[src/rtl/mem_bus_arbiter.sv]
// mem_bus_arbiter
//   Shares the single processor-memory port between instruction fetch (icache)
//   and the LSQ data port. Data wins by default; after STARVE_LIMIT consecutive
//   denied icache cycles the icache takes priority for one grant. Load tags
//   accepted by memory are recorded with their owner so returning data can be
//   steered back to the requester that issued the load.
//
// Ports
//   clock_i, reset_i          system clock, asynchronous active-high reset
//   icache_command_i/addr_i   icache request (BUS_NONE/BUS_LOAD)
//   data_command_i/addr_i     LSQ request (BUS_NONE/BUS_LOAD/BUS_STORE)
//   data_wdata_i              LSQ store data
//   mem2proc_response_i       tag accepted this cycle, 0 = rejected
//   mem2proc_data_i/tag_i     returning load data and tag (tag 0 = none)
//   proc2mem_command_o/addr_o/data_o   command driven to memory
//   icache_response_o/tag_o/data_o     icache-side response and return
//   data_response_o/tag_o/rdata_o      LSQ-side response and return
//   outstanding_loads_o       number of valid owner-table entries
//   unexpected_tag_o          registered pulse: return tag with no owner

module mem_bus_arbiter #(
    parameter int XLEN         = 32,
    parameter int NUM_TAGS     = 16,
    parameter int STARVE_LIMIT = 4
) (
    input  logic            clock_i,
    input  logic            reset_i,
    input  logic [1:0]      icache_command_i,
    input  logic [XLEN-1:0] icache_addr_i,
    input  logic [1:0]      data_command_i,
    input  logic [XLEN-1:0] data_addr_i,
    input  logic [63:0]     data_wdata_i,
    input  logic [3:0]      mem2proc_response_i,
    input  logic [63:0]     mem2proc_data_i,
    input  logic [3:0]      mem2proc_tag_i,
    output logic [1:0]      proc2mem_command_o,
    output logic [XLEN-1:0] proc2mem_addr_o,
    output logic [63:0]     proc2mem_data_o,
    output logic [3:0]      icache_response_o,
    output logic [3:0]      icache_tag_o,
    output logic [63:0]     icache_data_o,
    output logic [3:0]      data_response_o,
    output logic [3:0]      data_tag_o,
    output logic [63:0]     data_rdata_o,
    output logic [4:0]      outstanding_loads_o,
    output logic            unexpected_tag_o
);

    localparam logic [1:0] BUS_NONE  = 2'd0;
    localparam logic [1:0] BUS_LOAD  = 2'd1;
    localparam logic [1:0] BUS_STORE = 2'd2;

    localparam int SC_W = $clog2(STARVE_LIMIT + 1);
    localparam logic [SC_W-1:0] STARVE_MAX = SC_W'(STARVE_LIMIT);

    logic [NUM_TAGS-1:0] valid_q, valid_d;
    logic [NUM_TAGS-1:0] owner_q, owner_d;   // 0 = icache, 1 = data
    logic [SC_W-1:0]     starve_q, starve_d;
    logic [4:0]          outstanding_q, outstanding_d;
    logic                unexpected_q, unexpected_d;

    logic icache_req, data_req;
    logic grant_icache, grant_data;
    logic alloc;
    logic ret_hit;
    logic ret_owner;

    assign icache_req = (icache_command_i != BUS_NONE);
    assign data_req   = (data_command_i != BUS_NONE);

    // Grants are forced off during reset so nothing reaches memory while the
    // owner table is being cleared.
    assign grant_data   = !reset_i && data_req && (!icache_req || (starve_q < STARVE_MAX));
    assign grant_icache = !reset_i && !grant_data && icache_req;

    always_comb begin
        proc2mem_command_o = BUS_NONE;
        proc2mem_addr_o    = '0;
        proc2mem_data_o    = '0;
        if (grant_data) begin
            proc2mem_command_o = data_command_i;
            proc2mem_addr_o    = data_addr_i;
            proc2mem_data_o    = data_wdata_i;
        end else if (grant_icache) begin
            proc2mem_command_o = icache_command_i;
            proc2mem_addr_o    = icache_addr_i;
        end
    end

    assign icache_response_o = grant_icache ? mem2proc_response_i : 4'd0;
    assign data_response_o   = grant_data   ? mem2proc_response_i : 4'd0;

    // Routing uses the owner as it stood before this edge, so a tag that is
    // returned and reallocated in the same cycle still goes to its old owner.
    assign ret_hit   = !reset_i && (mem2proc_tag_i != 4'd0) && valid_q[mem2proc_tag_i];
    assign ret_owner = owner_q[mem2proc_tag_i];

    assign icache_tag_o  = (ret_hit && !ret_owner) ? mem2proc_tag_i : 4'd0;
    assign data_tag_o    = (ret_hit &&  ret_owner) ? mem2proc_tag_i : 4'd0;
    assign icache_data_o = (icache_tag_o != 4'd0) ? mem2proc_data_i : 64'd0;
    assign data_rdata_o  = (data_tag_o   != 4'd0) ? mem2proc_data_i : 64'd0;

    // Stores are accepted by memory but never return data, so only loads
    // take an owner entry.
    assign alloc = (grant_data || grant_icache) && (proc2mem_command_o == BUS_LOAD)
                   && (mem2proc_response_i != 4'd0);

    always_comb begin
        valid_d = valid_q;
        owner_d = owner_q;
        if (ret_hit) begin
            valid_d[mem2proc_tag_i] = 1'b0;
        end
        // Applied after the clear so a same-cycle reallocation keeps the entry.
        if (alloc) begin
            valid_d[mem2proc_response_i] = 1'b1;
            owner_d[mem2proc_response_i] = grant_data;
        end
    end

    assign outstanding_d = outstanding_q + 5'(alloc) - 5'(ret_hit);
    assign unexpected_d  = (mem2proc_tag_i != 4'd0) && !valid_q[mem2proc_tag_i];

    always_comb begin
        starve_d = starve_q;
        if (icache_req && !grant_icache) begin
            if (starve_q < STARVE_MAX) begin
                starve_d = starve_q + 1'b1;
            end
        end else if (!icache_req || (mem2proc_response_i != 4'd0)) begin
            starve_d = '0;
        end
        // Granted but rejected by memory: hold, icache keeps its priority.
    end

    always_ff @(posedge clock_i or posedge reset_i) begin
        if (reset_i) begin
            valid_q       <= '0;
            owner_q       <= '0;
            starve_q      <= '0;
            outstanding_q <= '0;
            unexpected_q  <= 1'b0;
        end else begin
            valid_q       <= valid_d;
            owner_q       <= owner_d;
            starve_q      <= starve_d;
            outstanding_q <= outstanding_d;
            unexpected_q  <= unexpected_d;
        end
    end

    assign outstanding_loads_o = outstanding_q;
    assign unexpected_tag_o    = unexpected_q;

    // BUS_STORE is named for readability of the command encoding only.
    logic unused_store;
    assign unused_store = ^BUS_STORE;

endmodule

[config.mk]
export PLATFORM = ihp-sg13g2
export DESIGN_NAME = mem_bus_arbiter
export DESIGN_NICKNAME = d
export VERILOG_FILES = /design/src/rtl/mem_bus_arbiter.sv
export SDC_FILE = /design/constraint.sdc
export NUM_CORES = 1
export LEC_CHECK = 0
export ABC_CLOCK_PERIOD_IN_PS = 6300
export CORE_MARGIN = 20
export CORE_UTILIZATION = 40
export CTS_BUF_LIST = sg13g2_buf_16
export CTS_CLUSTER_DIAMETER = 30
export DETAILED_ROUTE_END_ITERATION = 7
export DONT_BUFFER_PORTS = 1
export GPL_ROUTABILITY_DRIVEN = 0
export HOLD_SLACK_MARGIN = 0.05
export PLACE_DENSITY = 0.54
export SYNTH_ARGS = -nofsm -noshare
export SYNTH_HDL_FRONTEND = slang
export SYNTH_SLANG_ARGS = --single-unit
[constraint.sdc]
create_clock -name clock_i -period 6.3 [get_ports clock_i]
set_input_delay 1.26 -clock clock_i [delete_from_list [all_inputs] [get_ports clock_i]]
set_output_delay 1.26 -clock clock_i [all_outputs]
set_load 0.05 [all_outputs]
==> results of run 1 <==
## worst max-delay path, stage by stage
cell      delay, ns
nor2b_2        0.16
a221oi_1       0.14
nor4_2         0.17
o21ai_1        0.10
buf_1          0.18
nor2_2         0.16
buf_1          0.18
buf_1          0.18
buf_1          0.19
and2_1         0.28
## kinds of logic (layout without fill, tap and decap cells)
family | Yosys count | count (layout) | synth area share
xor gates and xnor gates | 6 | 6 | 0.0127
muxes | 30 | 30 | 0.0942
AOI/OAI and AO/OA | 66 | 66 | 0.0988
DFF | 39 | 39 | 0.280
buffers and inverters | 87 | 105 | 0.105
and+or+nand+nor | 309 | 309 | 0.409
## through the flow
step,cells,hold WS [ns],area [um2],total power [mW]
floorplan,537,0.273,6840,0.773
global placement,545,0.290,6740,0.811
detailed placement,545,0.292,6740,0.812
CTS,555,0.300,7150,1.10
global route,555,0.312,7150,1.14
finish,555,0.294,7150,1.09
## state kept, by name, indices dropped and copies added, names as in the netlist
name	count
valid_q	15
outstanding_loads_o	5
unexpected_tag_o	1
owner_q	15
starve_q	3
## cells in the final DEF (no fill, tap or decap)
cell        n
nor3_1      8
and3_1      1
nor4_2      1
a221oi_1    2
nand3b_1    2
nand2_1    12
mux2_1     25
a21oi_1     4
nor2_1     22
or2_1       7
mux4_1      5
and4_1      2
nand4_1     2
o21ai_1    24
nor4_1      1
buf_16      9
nor2b_1     4
a22oi_1    35
and2_1    210
nor2b_2     1
nand2b_1   21
nor2_2      1
or4_1       2
nand3_1    12
xor2_1      3
a21o_1      1
buf_1      57
dfrbpq_1   39
xnor2_1     3
inv_1      39
## worst paths after layout
kind	endpoint	slack (ns)	cells past startpoint
setup / recovery	icache_data_o[22]	2.03	10
max in group asynchronous	valid_q[12]	4.17	5
min in group asynchronous	starve_q[1]	1.48	2
hold / removal	valid_q[3]	0.29	2
setup reg to reg	valid_q[9]	4.87	8
hold reg to reg	valid_q[3]	0.29	2
## report_power, final
group / switching [mW] / internal (mW)
sequential: 0.0563 / 0.418
combinational: 0.245 / 0.0878
clock: 0.0791 / 0.208
## area by class of cell
type	instances	area, um2
fillers	990	9140
multi-input cells	411	4210
flip-flops and latches	39	1910
repair buffers	57	414
clock buffers	9	408
inverters	38	207
clock inverters	1	5.44
## per-layer routing
layer | up-vias | share of wire | wire length [um]
Metal1 | 1796 | - | -
Metal2 | 1855 | 0.44 | 10500
Metal3 | 105 | 0.53 | 12800
Metal4 | 2 | 0.030 | 720
Metal5 | - | 0.00025 | 6
==> qor.yml, run 1 <==
grt:
  metal2_usage: 0.231
  grt_pass1_wl_mm: 32.9
  metal3_usage: 0.184
  antenna_found_initial: 0
  grt_util_metal4: 0.00867
  grt_pass1_vias: 3783
  track_usage: 0.104
  grt_max_degree: 21
  overflow: 0
  grt_busiest_layer: "Metal2"
floorplanning:
  io_pins: 454
  core-area_um2: 16300
  start_util: 0.420
  num_rows: 33
  dieArea_um2: 29200
  chipHeight_um: 171
  taps: 0
  die_w_um: 171
detailed_routing:
  first_iter_violations: 221
  ant_nets: 0
  wire_per_inst_um: 43.3
  vias: 3758
  viasPerCell: 6.77
  wl_mm: 24.1
  drt-pass1-iter-count: 4
  drc_errors: 0
hold_path:
  hold_class: "register to register"
  hp-start: "valid_q[3]"
logic_synthesis:
  synth_flop_cell: "dfrbpq_1"
  synth.yosys.seq_area_share: 0.280
  synthTopCellsByArea: "dfrbpq_1, and2_1, mux2_1"
  syn_inst: 537
  ys_top_cells_by_count: "and2_1, dfrbpq_1, inv_1"
  synth_nets: 743
  yosys_warnings: 1
  netlist.area_leader.share: 0.280
  avgSynthCellArea_um2: 12.7
  ys_ff_latch: 39
  syn_area_um2: 6840
  yosysTopAreaCell: "dfrbpq_1"
  synth_most_common_cell: "and2_1"
  synth.distinct_cells: 32
power_and_ir_drop:
  power_leakage_nw: 613
  irDropWorstVdd_mv: 3.04
  p_per_area_nw_per_um2: 153
cts:
  cts.htree.levels: 3
  hold_buffers: 0
  clockRootBuffer: "buf_16"
  clkSlewWorstSetupHoldPaths_ns: 0.02
  postCtsSetupBuffers: 0
  cts_buffers: 9
  cts.sinks: 39
  clk_latency_ns: 0.16
  cts_max_path_buffers: 2
  cts_resized: 0
  tritoncts: "done"
critical_path:
  critPathMaxFanout: 20
  crit_arrival_ns: 3.01
  critPathLaunch: "mem2proc_tag_i[0]"
  worstPathRequired_ns: 5.04
  r2r_start: "valid_q[2]"
  critPathKind: "input port to output port"
  crit_path_start_kind: "input port"
  crit_path_end_kind: "output port"
sta:
  tns_ns: 0
  maxSlewHeadroom: 0.695
  hold_viol_final: 0
  drv_fanout: 0
  min_period_ns: 4.27
  fin_crit_sh: 0.678
  skew_ns: 0.00273
  max_clock_freq_mhz: 234
  rsz0062_at_grt: "no"
  final-setup-viol-count: 0
  tightest_slew_ns: 0.766
  finalWorstSetupSlack_ns: 2.03
  maxSlewViolCount: 0
run:
  max_cap_violations: 0
place:
  io_buffers: 0
  dp_slack_ns: 2.05
  place_hpwl_mm: 21.8
cells_and_area:
  final_net_count: 762
  drive_above_1_share: 0.0216
  area_growth_pct: 4.59
  antenna_cells: 0
  final_util: 0.439
run_status:
  status: "finished clean"
Note: power is estimated with default switching activity, not from simulation.
==> inputs of run 2 (changes only) <==
--- a/config.mk
+++ b/config.mk
@@ -5,7 +5,8 @@
 export SDC_FILE = /design/constraint.sdc
 export NUM_CORES = 1
 export LEC_CHECK = 0
-export ABC_CLOCK_PERIOD_IN_PS = 6300
+export ABC_AREA = 1
+export ABC_CLOCK_PERIOD_IN_PS = 4250
 export CORE_MARGIN = 20
 export CORE_UTILIZATION = 40
 export CTS_BUF_LIST = sg13g2_buf_16
==> constraint.sdc (replaced) <==
create_clock -name clock_i -period 4.25 [get_ports clock_i]
set_input_delay 0.85 -clock clock_i [delete_from_list [all_inputs] [get_ports clock_i]]
set_output_delay 0.85 -clock clock_i [all_outputs]
set_load 0.05 [all_outputs]
==> qor.yml, run 2 <==
run_status:
  status: "finished clean"
logic_synthesis:
  netlist.area_leader.share: 0.280  # +0.000626
  yosysTopAreaCell: "dfrbpq_1"
  yosys_warnings: 1  # unchanged
  synth_most_common_cell: "nor2_1"
  ys_top_cells_by_count: "nor2_1, inv_1, nand2_1"
  syn_inst: 678  # +26%
  synth_flop_cell: "dfrbpq_1"
  ys_ff_latch: 39  # unchanged
  synth.yosys.seq_area_share: 0.280  # +0.000626
  syn_area_um2: 6820  # -0.24%
  avgSynthCellArea_um2: 10.1  # -21%
  synth.distinct_cells: 25  # -22%
  synth_nets: 884  # +19%
  synthTopCellsByArea: "dfrbpq_1, nor2_1, nand2_1"
critical_path:
  crit_path_end_kind: "output port"
  crit_buf_inv: 5  # +1
  cpPeakStageDelay_ns: 0.38  # +0.10 ns
  critPathTopFamily: "simple AND/OR/NAND/NOR gates"
  critPathKind: "input port to output port"
  worstPathRequired_ns: 3.40  # -1.64 ns
  crit_arrival_ns: 2.44  # -0.57 ns
  crit_path_start_kind: "input port"
  r2r_slack_ns: 2.29  # -2.58 ns
  critPathSlowestCell: "nor2_1"
  cp_common_cell: "buf_1"
  path_cells: "inv_2 -> nand2_2 -> buf_1 -> o21ai_1 -> nor2_1 -> nor2_2 -> nor2_2 -> a21oi_2 -> nand2_1 -> buf_1 -> buf_1 -> buf_1 -> nor2_1"
  critPathMaxFanout: 8  # -60%
cts:
  cts_resized: 0  # unchanged
  tritoncts: "done"
  clk_latency_ns: 0.16  # about the same
  cts_max_path_buffers: 2  # unchanged
  clockRootBuffer: "buf_16"
  postCtsSetupBuffers: 0  # unchanged
  cts.sinks: 39  # unchanged
  clkSlewWorstSetupHoldPaths_ns: 0.02  # about the same
  cts_buffers: 9  # unchanged
  cts.htree.levels: 3  # unchanged
  hold_buffers: 0  # unchanged
floorplanning:
  io_pins: 454  # unchanged
  chipHeight_um: 171  # about the same
  die_w_um: 171  # about the same
  taps: 0  # unchanged
  num_rows: 33  # unchanged
  core-area_um2: 16200  # -0.37%
  dieArea_um2: 29100  # -0.18%
  start_util: 0.420  # +0.000543
sta:
  rsz0062_at_grt: "no"
  tightest_slew_ns: 0.581  # -0.185 ns
  skew_ns: 0.00375  # +0.00103 ns
  maxSlewHeadroom: 0.768  # +0.0737
  maxSlewViolCount: 0  # unchanged
  fin_crit_sh: 0.774
  hold_viol_final: 0  # unchanged
  final-setup-viol-count: 0  # unchanged
  min_period_ns: 3.29
  whs_ns: 0.290  # -0.00419 ns
  tns_ns: 0  # unchanged
  drv_fanout: 0  # unchanged
  max_clock_freq_mhz: 304
  finalWorstSetupSlack_ns: 0.962  # -1.07 ns
power_and_ir_drop:
  power_frac_comb: 0.340  # +0.036
  p_sw_frac: 0.387  # +0.0391
  power_leakage_nw: 583  # -4.9%
  irDropWorstVdd_mv: 2.41  # -21%
  power_switching_mw: 0.686  # +80%
  finalPower_mw: 1.77  # +62%
  internal_power_mw: 1.09  # +52%
  sequentialPowerShare: 0.418  # -0.016
  power.share.clock: 0.242  # -0.020
  p_per_area_nw_per_um2: 239  # +56%
detailed_routing:
  drt-pass1-iter-count: 4  # unchanged
  ant_nets: 0  # unchanged
  vias: 4245  # +13%
  route.metal3.wl_mm: 13.3  # +3.3%
  wire_per_inst_um: 35.7  # -18%
  viasPerCell: 5.90  # -13%
  wl_mm: 25.7  # +7.0%
  wl_metal2_mm: 11.4  # +8.3%
  metal4_wirelength_mm: 1.11  # +54%
  first_iter_violations: 251  # +14%
  drc_errors: 0  # unchanged
cells_and_area:
  final_util: 0.458  # +0.0185
  final_common_cell: "nor2_1"
  seqCellArea_um2: 1910  # unchanged
  final_net_count: 927  # +22%
  area_growth_pct: 8.86
  multiInputGateArea_um2: 3900  # -7.2%
  n_fill_cell: 1020  # +3.0%
  layout_common_cells: "nor2_1, inv_1, nand2_1"
  drive_above_1_share: 0.0458  # +0.0242
  antenna_cells: 0  # unchanged
place:
  io_buffers: 0  # unchanged
  place_hpwl_mm: 23.5  # +8.1%
  dp_slack_ns: 0.960  # -1.09 ns
grt:
  grt_pass1_vias: 4202  # +11%
  overflow: 0  # unchanged
  antenna_found_initial: 0  # unchanged
  track_usage: 0.113  # +0.00812
  grt_max_degree: 9  # -57%
  grt_pass1_wl_mm: 35.2  # +7.1%
run:
  max_cap_violations: 0  # unchanged
hold_path:
  hold_class: "register to register"
-- run 2: layer usage --
metal / vias to the layer above / part of all wire / track usage
Metal1: 2121 / - / -
Metal2: 1993 / 0.44 / 0.250
Metal3: 131 / 0.52 / 0.196
Metal4: 0 / 0.043 / 0.0106
Metal5: - / 0 / 0
-- run 2: path summary, 6_finish.rpt --
path	to	cells past startpoint	from
min reg2reg	owner_q[5]	2	owner_q[5]
min	owner_q[5]	2	owner_q[5]
max reg2reg	outstanding_loads_o[3]	16	starve_q[2]
min in group asynchronous	owner_q[10]	2	reset_i
max	icache_data_o[0]	13	mem2proc_tag_i[0]
max in group asynchronous	owner_q[6]	4	reset_i
-- run 2: tightest hold or removal path, cell delays in order (launching register included) --
cell      delay [ns]
dfrbpq_1        0.17
nand2_1         0.04
o21ai_1         0.04
-- run 2: cell type report --
class | instances | area share
multi-input cells | 475 | 0.526
flip-flops and latches | 39 | 0.257
inverters | 130 | 0.0968
repair buffers | 66 | 0.0645
clock buffers | 9 | 0.0550
clock inverters | 1 | 0.000733
-- run 2: logic make-up after synthesis --
family,after synthesis,share of synthesized area
AO/OA/AOI/OAI,92,0.127
XOR/XNOR,5,0.0106
buffers and inverters,164,0.148
flip-flops,39,0.280
AND/OR/NAND/NOR,378,0.435
-- run 2: through the flow --
| step | std cells | cell area (um2) |
|---|---|---|
| finish | 720 | 7420 |
| global route | 720 | 7420 |
| CTS | 720 | 7420 |
| detailed placement | 710 | 7010 |
| global placement | 710 | 7010 |
| floorplan | 678 | 6820 |
-- run 2: power groups by stage --
stage | registers (mW) | clock network, mW | logic (mW)
3_5_place_dp | 0.748 | 0 | 0.605
6_report | 0.741 | 0.429 | 0.604
3_3_place_gp | 0.748 | 0 | 0.601
5_1_grt | 0.753 | 0.446 | 0.651
2_1_floorplan | 0.729 | 0 | 0.518
4_1_cts | 0.745 | 0.434 | 0.607
==> inputs of run 3 (changes only) <==
--- a/config.mk
+++ b/config.mk
@@ -6,7 +6,7 @@
 export NUM_CORES = 1
 export LEC_CHECK = 0
 export ABC_AREA = 1
-export ABC_CLOCK_PERIOD_IN_PS = 4250
+export ABC_CLOCK_PERIOD_IN_PS = 3300
 export CORE_MARGIN = 20
 export CORE_UTILIZATION = 40
 export CTS_BUF_LIST = sg13g2_buf_16
==> constraint.sdc (replaced) <==
create_clock -name clock_i -period 3.3 [get_ports clock_i]
set_input_delay 0.66 -clock clock_i [delete_from_list [all_inputs] [get_ports clock_i]]
set_output_delay 0.66 -clock clock_i [all_outputs]
set_load 0.05 [all_outputs]
==> qor.yml, run 3 (same netlist as run 2, synthesis figures left out) <==
critical_path:
  path_cells: "inv_2 -> nand2_2 -> buf_1 -> o21ai_1 -> nor2_1 -> nor2_2 -> nor2_2 -> a21oi_2 -> nand2b_1 -> buf_8 -> buf_8 -> buf_2 -> nor2_1 -> buf_1"
  r2r-end: "outstanding_loads_o[3]"
  critPathTopFamily: "buffers and inverters"
  critPathSlowestCell: "nand2b_1"
  r2r_slack_ns: 1.60  # -0.69 ns
  critPathKind: "input port to output port"
  critPathLaunch: "mem2proc_tag_i[0]"
  critPathMaxFanout: 8  # unchanged
  crit_path_end_kind: "output port"
  worstPathRequired_ns: 2.64  # -0.76 ns
  crit_arrival_ns: 2.15  # -0.29 ns
  r2r_cells: 14  # -2
  r2r_start: "starve_q[2]"
  crit_path_start_kind: "input port"
  cpPeakStageDelay_ns: 0.22  # -0.16 ns
  crit_buf_inv: 6  # +1
detailed_routing:
  viasPerCell: 5.36  # -9.1%
  drt-pass1-iter-count: 4  # unchanged
  first_iter_violations: 277  # +10%
  vias: 4795  # +13%
  wire_per_inst_um: 30.7  # -14%
  drc_errors: 0  # unchanged
  wl_mm: 27.5  # +6.8%
  ant_nets: 0  # unchanged
power_and_ir_drop:
  p_sw_frac: 0.384  # -0.00245
  p_per_area_nw_per_um2: 268  # +12%
  power.share.clock: 0.233  # -0.009
  finalPower_mw: 2.35  # +33%
  sequentialPowerShare: 0.407  # -0.011
  power_leakage_nw: 498  # -14%
  power_switching_mw: 0.904  # +32%
  internal_power_mw: 1.45  # +33%
  irDropWorstVdd_mv: 6.05  # +150%
  power_frac_comb: 0.360  # +0.020
floorplanning:
  core-area_um2: 16200  # unchanged
  taps: 0  # unchanged
  num_rows: 33  # unchanged
  chipHeight_um: 171  # unchanged
  io_pins: 454  # unchanged
  die_w_um: 171  # unchanged
  start_util: 0.420  # unchanged
  dieArea_um2: 29100  # unchanged
cells_and_area:
  final_net_count: 1102  # +19%
  design_area_um2: 8790  # +18%
  n_fill_cell: 1012  # -0.78%
  antenna_cells: 0  # unchanged
  final_common_cell: "buf_1"
  drive_above_1_share: 0.0525  # +0.00668
  area_growth_pct: 28.9
  multiInputGateArea_um2: 3900  # unchanged
  fin_cells: 895  # +24%
  layout_common_cells: "buf_1, nor2_1, inv_1"
  seqCellArea_um2: 1910  # unchanged
hold_path:
  hp-start: "owner_q[5]"
  hold_depth: 2  # unchanged
  hold_class: "register to register"
  hold_end: "owner_q[5]"
cts:
  clk_latency_ns: 0.16  # about the same
  clockRootBuffer: "buf_16"
  tritoncts: "done"
  cts_max_path_buffers: 2  # unchanged
  cts_resized: 0  # unchanged
  postCtsSetupBuffers: 0  # unchanged
  cts.htree.levels: 3  # unchanged
  hold_buffers: 0  # unchanged
  clkSlewWorstSetupHoldPaths_ns: 0.02  # about the same
  cts_buffers: 9  # unchanged
  cts.sinks: 39  # unchanged
run_status:
  status: "finished clean"
run:
  max_cap_violations: 0  # unchanged
sta:
  tns_ns: 0  # unchanged
  fin_crit_sh: 0.851
  max_clock_freq_mhz: 356
  drv_fanout: 0  # unchanged
  maxSlewHeadroom: 0.787  # +0.0186
  tightest_slew_ns: 0.534  # -0.0467 ns
  maxSlewViolCount: 0  # unchanged
  hold_viol_final: 0  # unchanged
  rsz0062_at_grt: "no"
  final-setup-viol-count: 0  # unchanged
  min_period_ns: 2.81
  skew_ns: 0.00318  # -0.000575 ns
grt:
  track_usage: 0.121  # +0.00895
  antenna_found_initial: 0  # unchanged
  grt_max_degree: 9  # unchanged
  grt_pass1_wl_mm: 38.1  # +8.2%
  overflow: 0  # unchanged
  grt_pass1_vias: 4750  # +13%
place:
  place_hpwl_mm: 25.0  # +6.4%
  dpl_cell_area_um2: 8380  # +20%
  io_buffers: 0  # unchanged
  dpl.cell_count: 885  # +25%
-- run 3: worst max-delay path by stage --
stage | endpoint | depth (start not counted) | slack (ns)
global placement | data_rdata_o[44] | 14 | 0.54
CTS | data_rdata_o[50] | 14 | 0.49
detailed placement | data_rdata_o[50] | 14 | 0.49
finish | data_rdata_o[50] | 14 | 0.49
floorplan | icache_data_o[43] | 13 | 0.70
global route | data_rdata_o[50] | 14 | 0.35
-- run 3: power by group through the flow --
stage / Clock (mW) / Sequential [mW] / Combinational, mW
2_1_floorplan: 0 / 0.939 / 0.667
3_3_place_gp: 0 / 0.963 / 0.834
3_5_place_dp: 0 / 0.963 / 0.846
4_1_cts: 0.553 / 0.960 / 0.850
5_1_grt: 0.569 / 0.969 / 0.916
6_report: 0.548 / 0.957 / 0.848
-- run 3: layout make-up --
type,count,share of cell area
multi-input cells,475,0.444
flip-flops and latches,39,0.217
repair buffers,241,0.210
inverters,130,0.0817
clock buffers,9,0.0464
clock inverters,1,0.000619
-- run 3: stage by stage --
step | util | worst slack [ns] | hold slack, ns
finish | 0.542 | 0.493 | 0.289
global route | 0.542 | 0.354 | 0.303
CTS | 0.542 | 0.495 | 0.290
detailed placement | 0.516 | 0.495 | 0.282
global placement | 0.516 | 0.538 | 0.280
floorplan | - | 0.699 | 0.268
-- run 3: metal layers --
metal	global-route usage	wire (um)
Metal2	0.273	12300
Metal5	0	0
Metal4	0.0139	1280
Metal3	0.208	13900
-- run 3: worst min-delay path: stages, from the launching register on --
cell and delay [ns]:
dfrbpq_1 0.17, nand2_1 0.04, o21ai_1 0.04
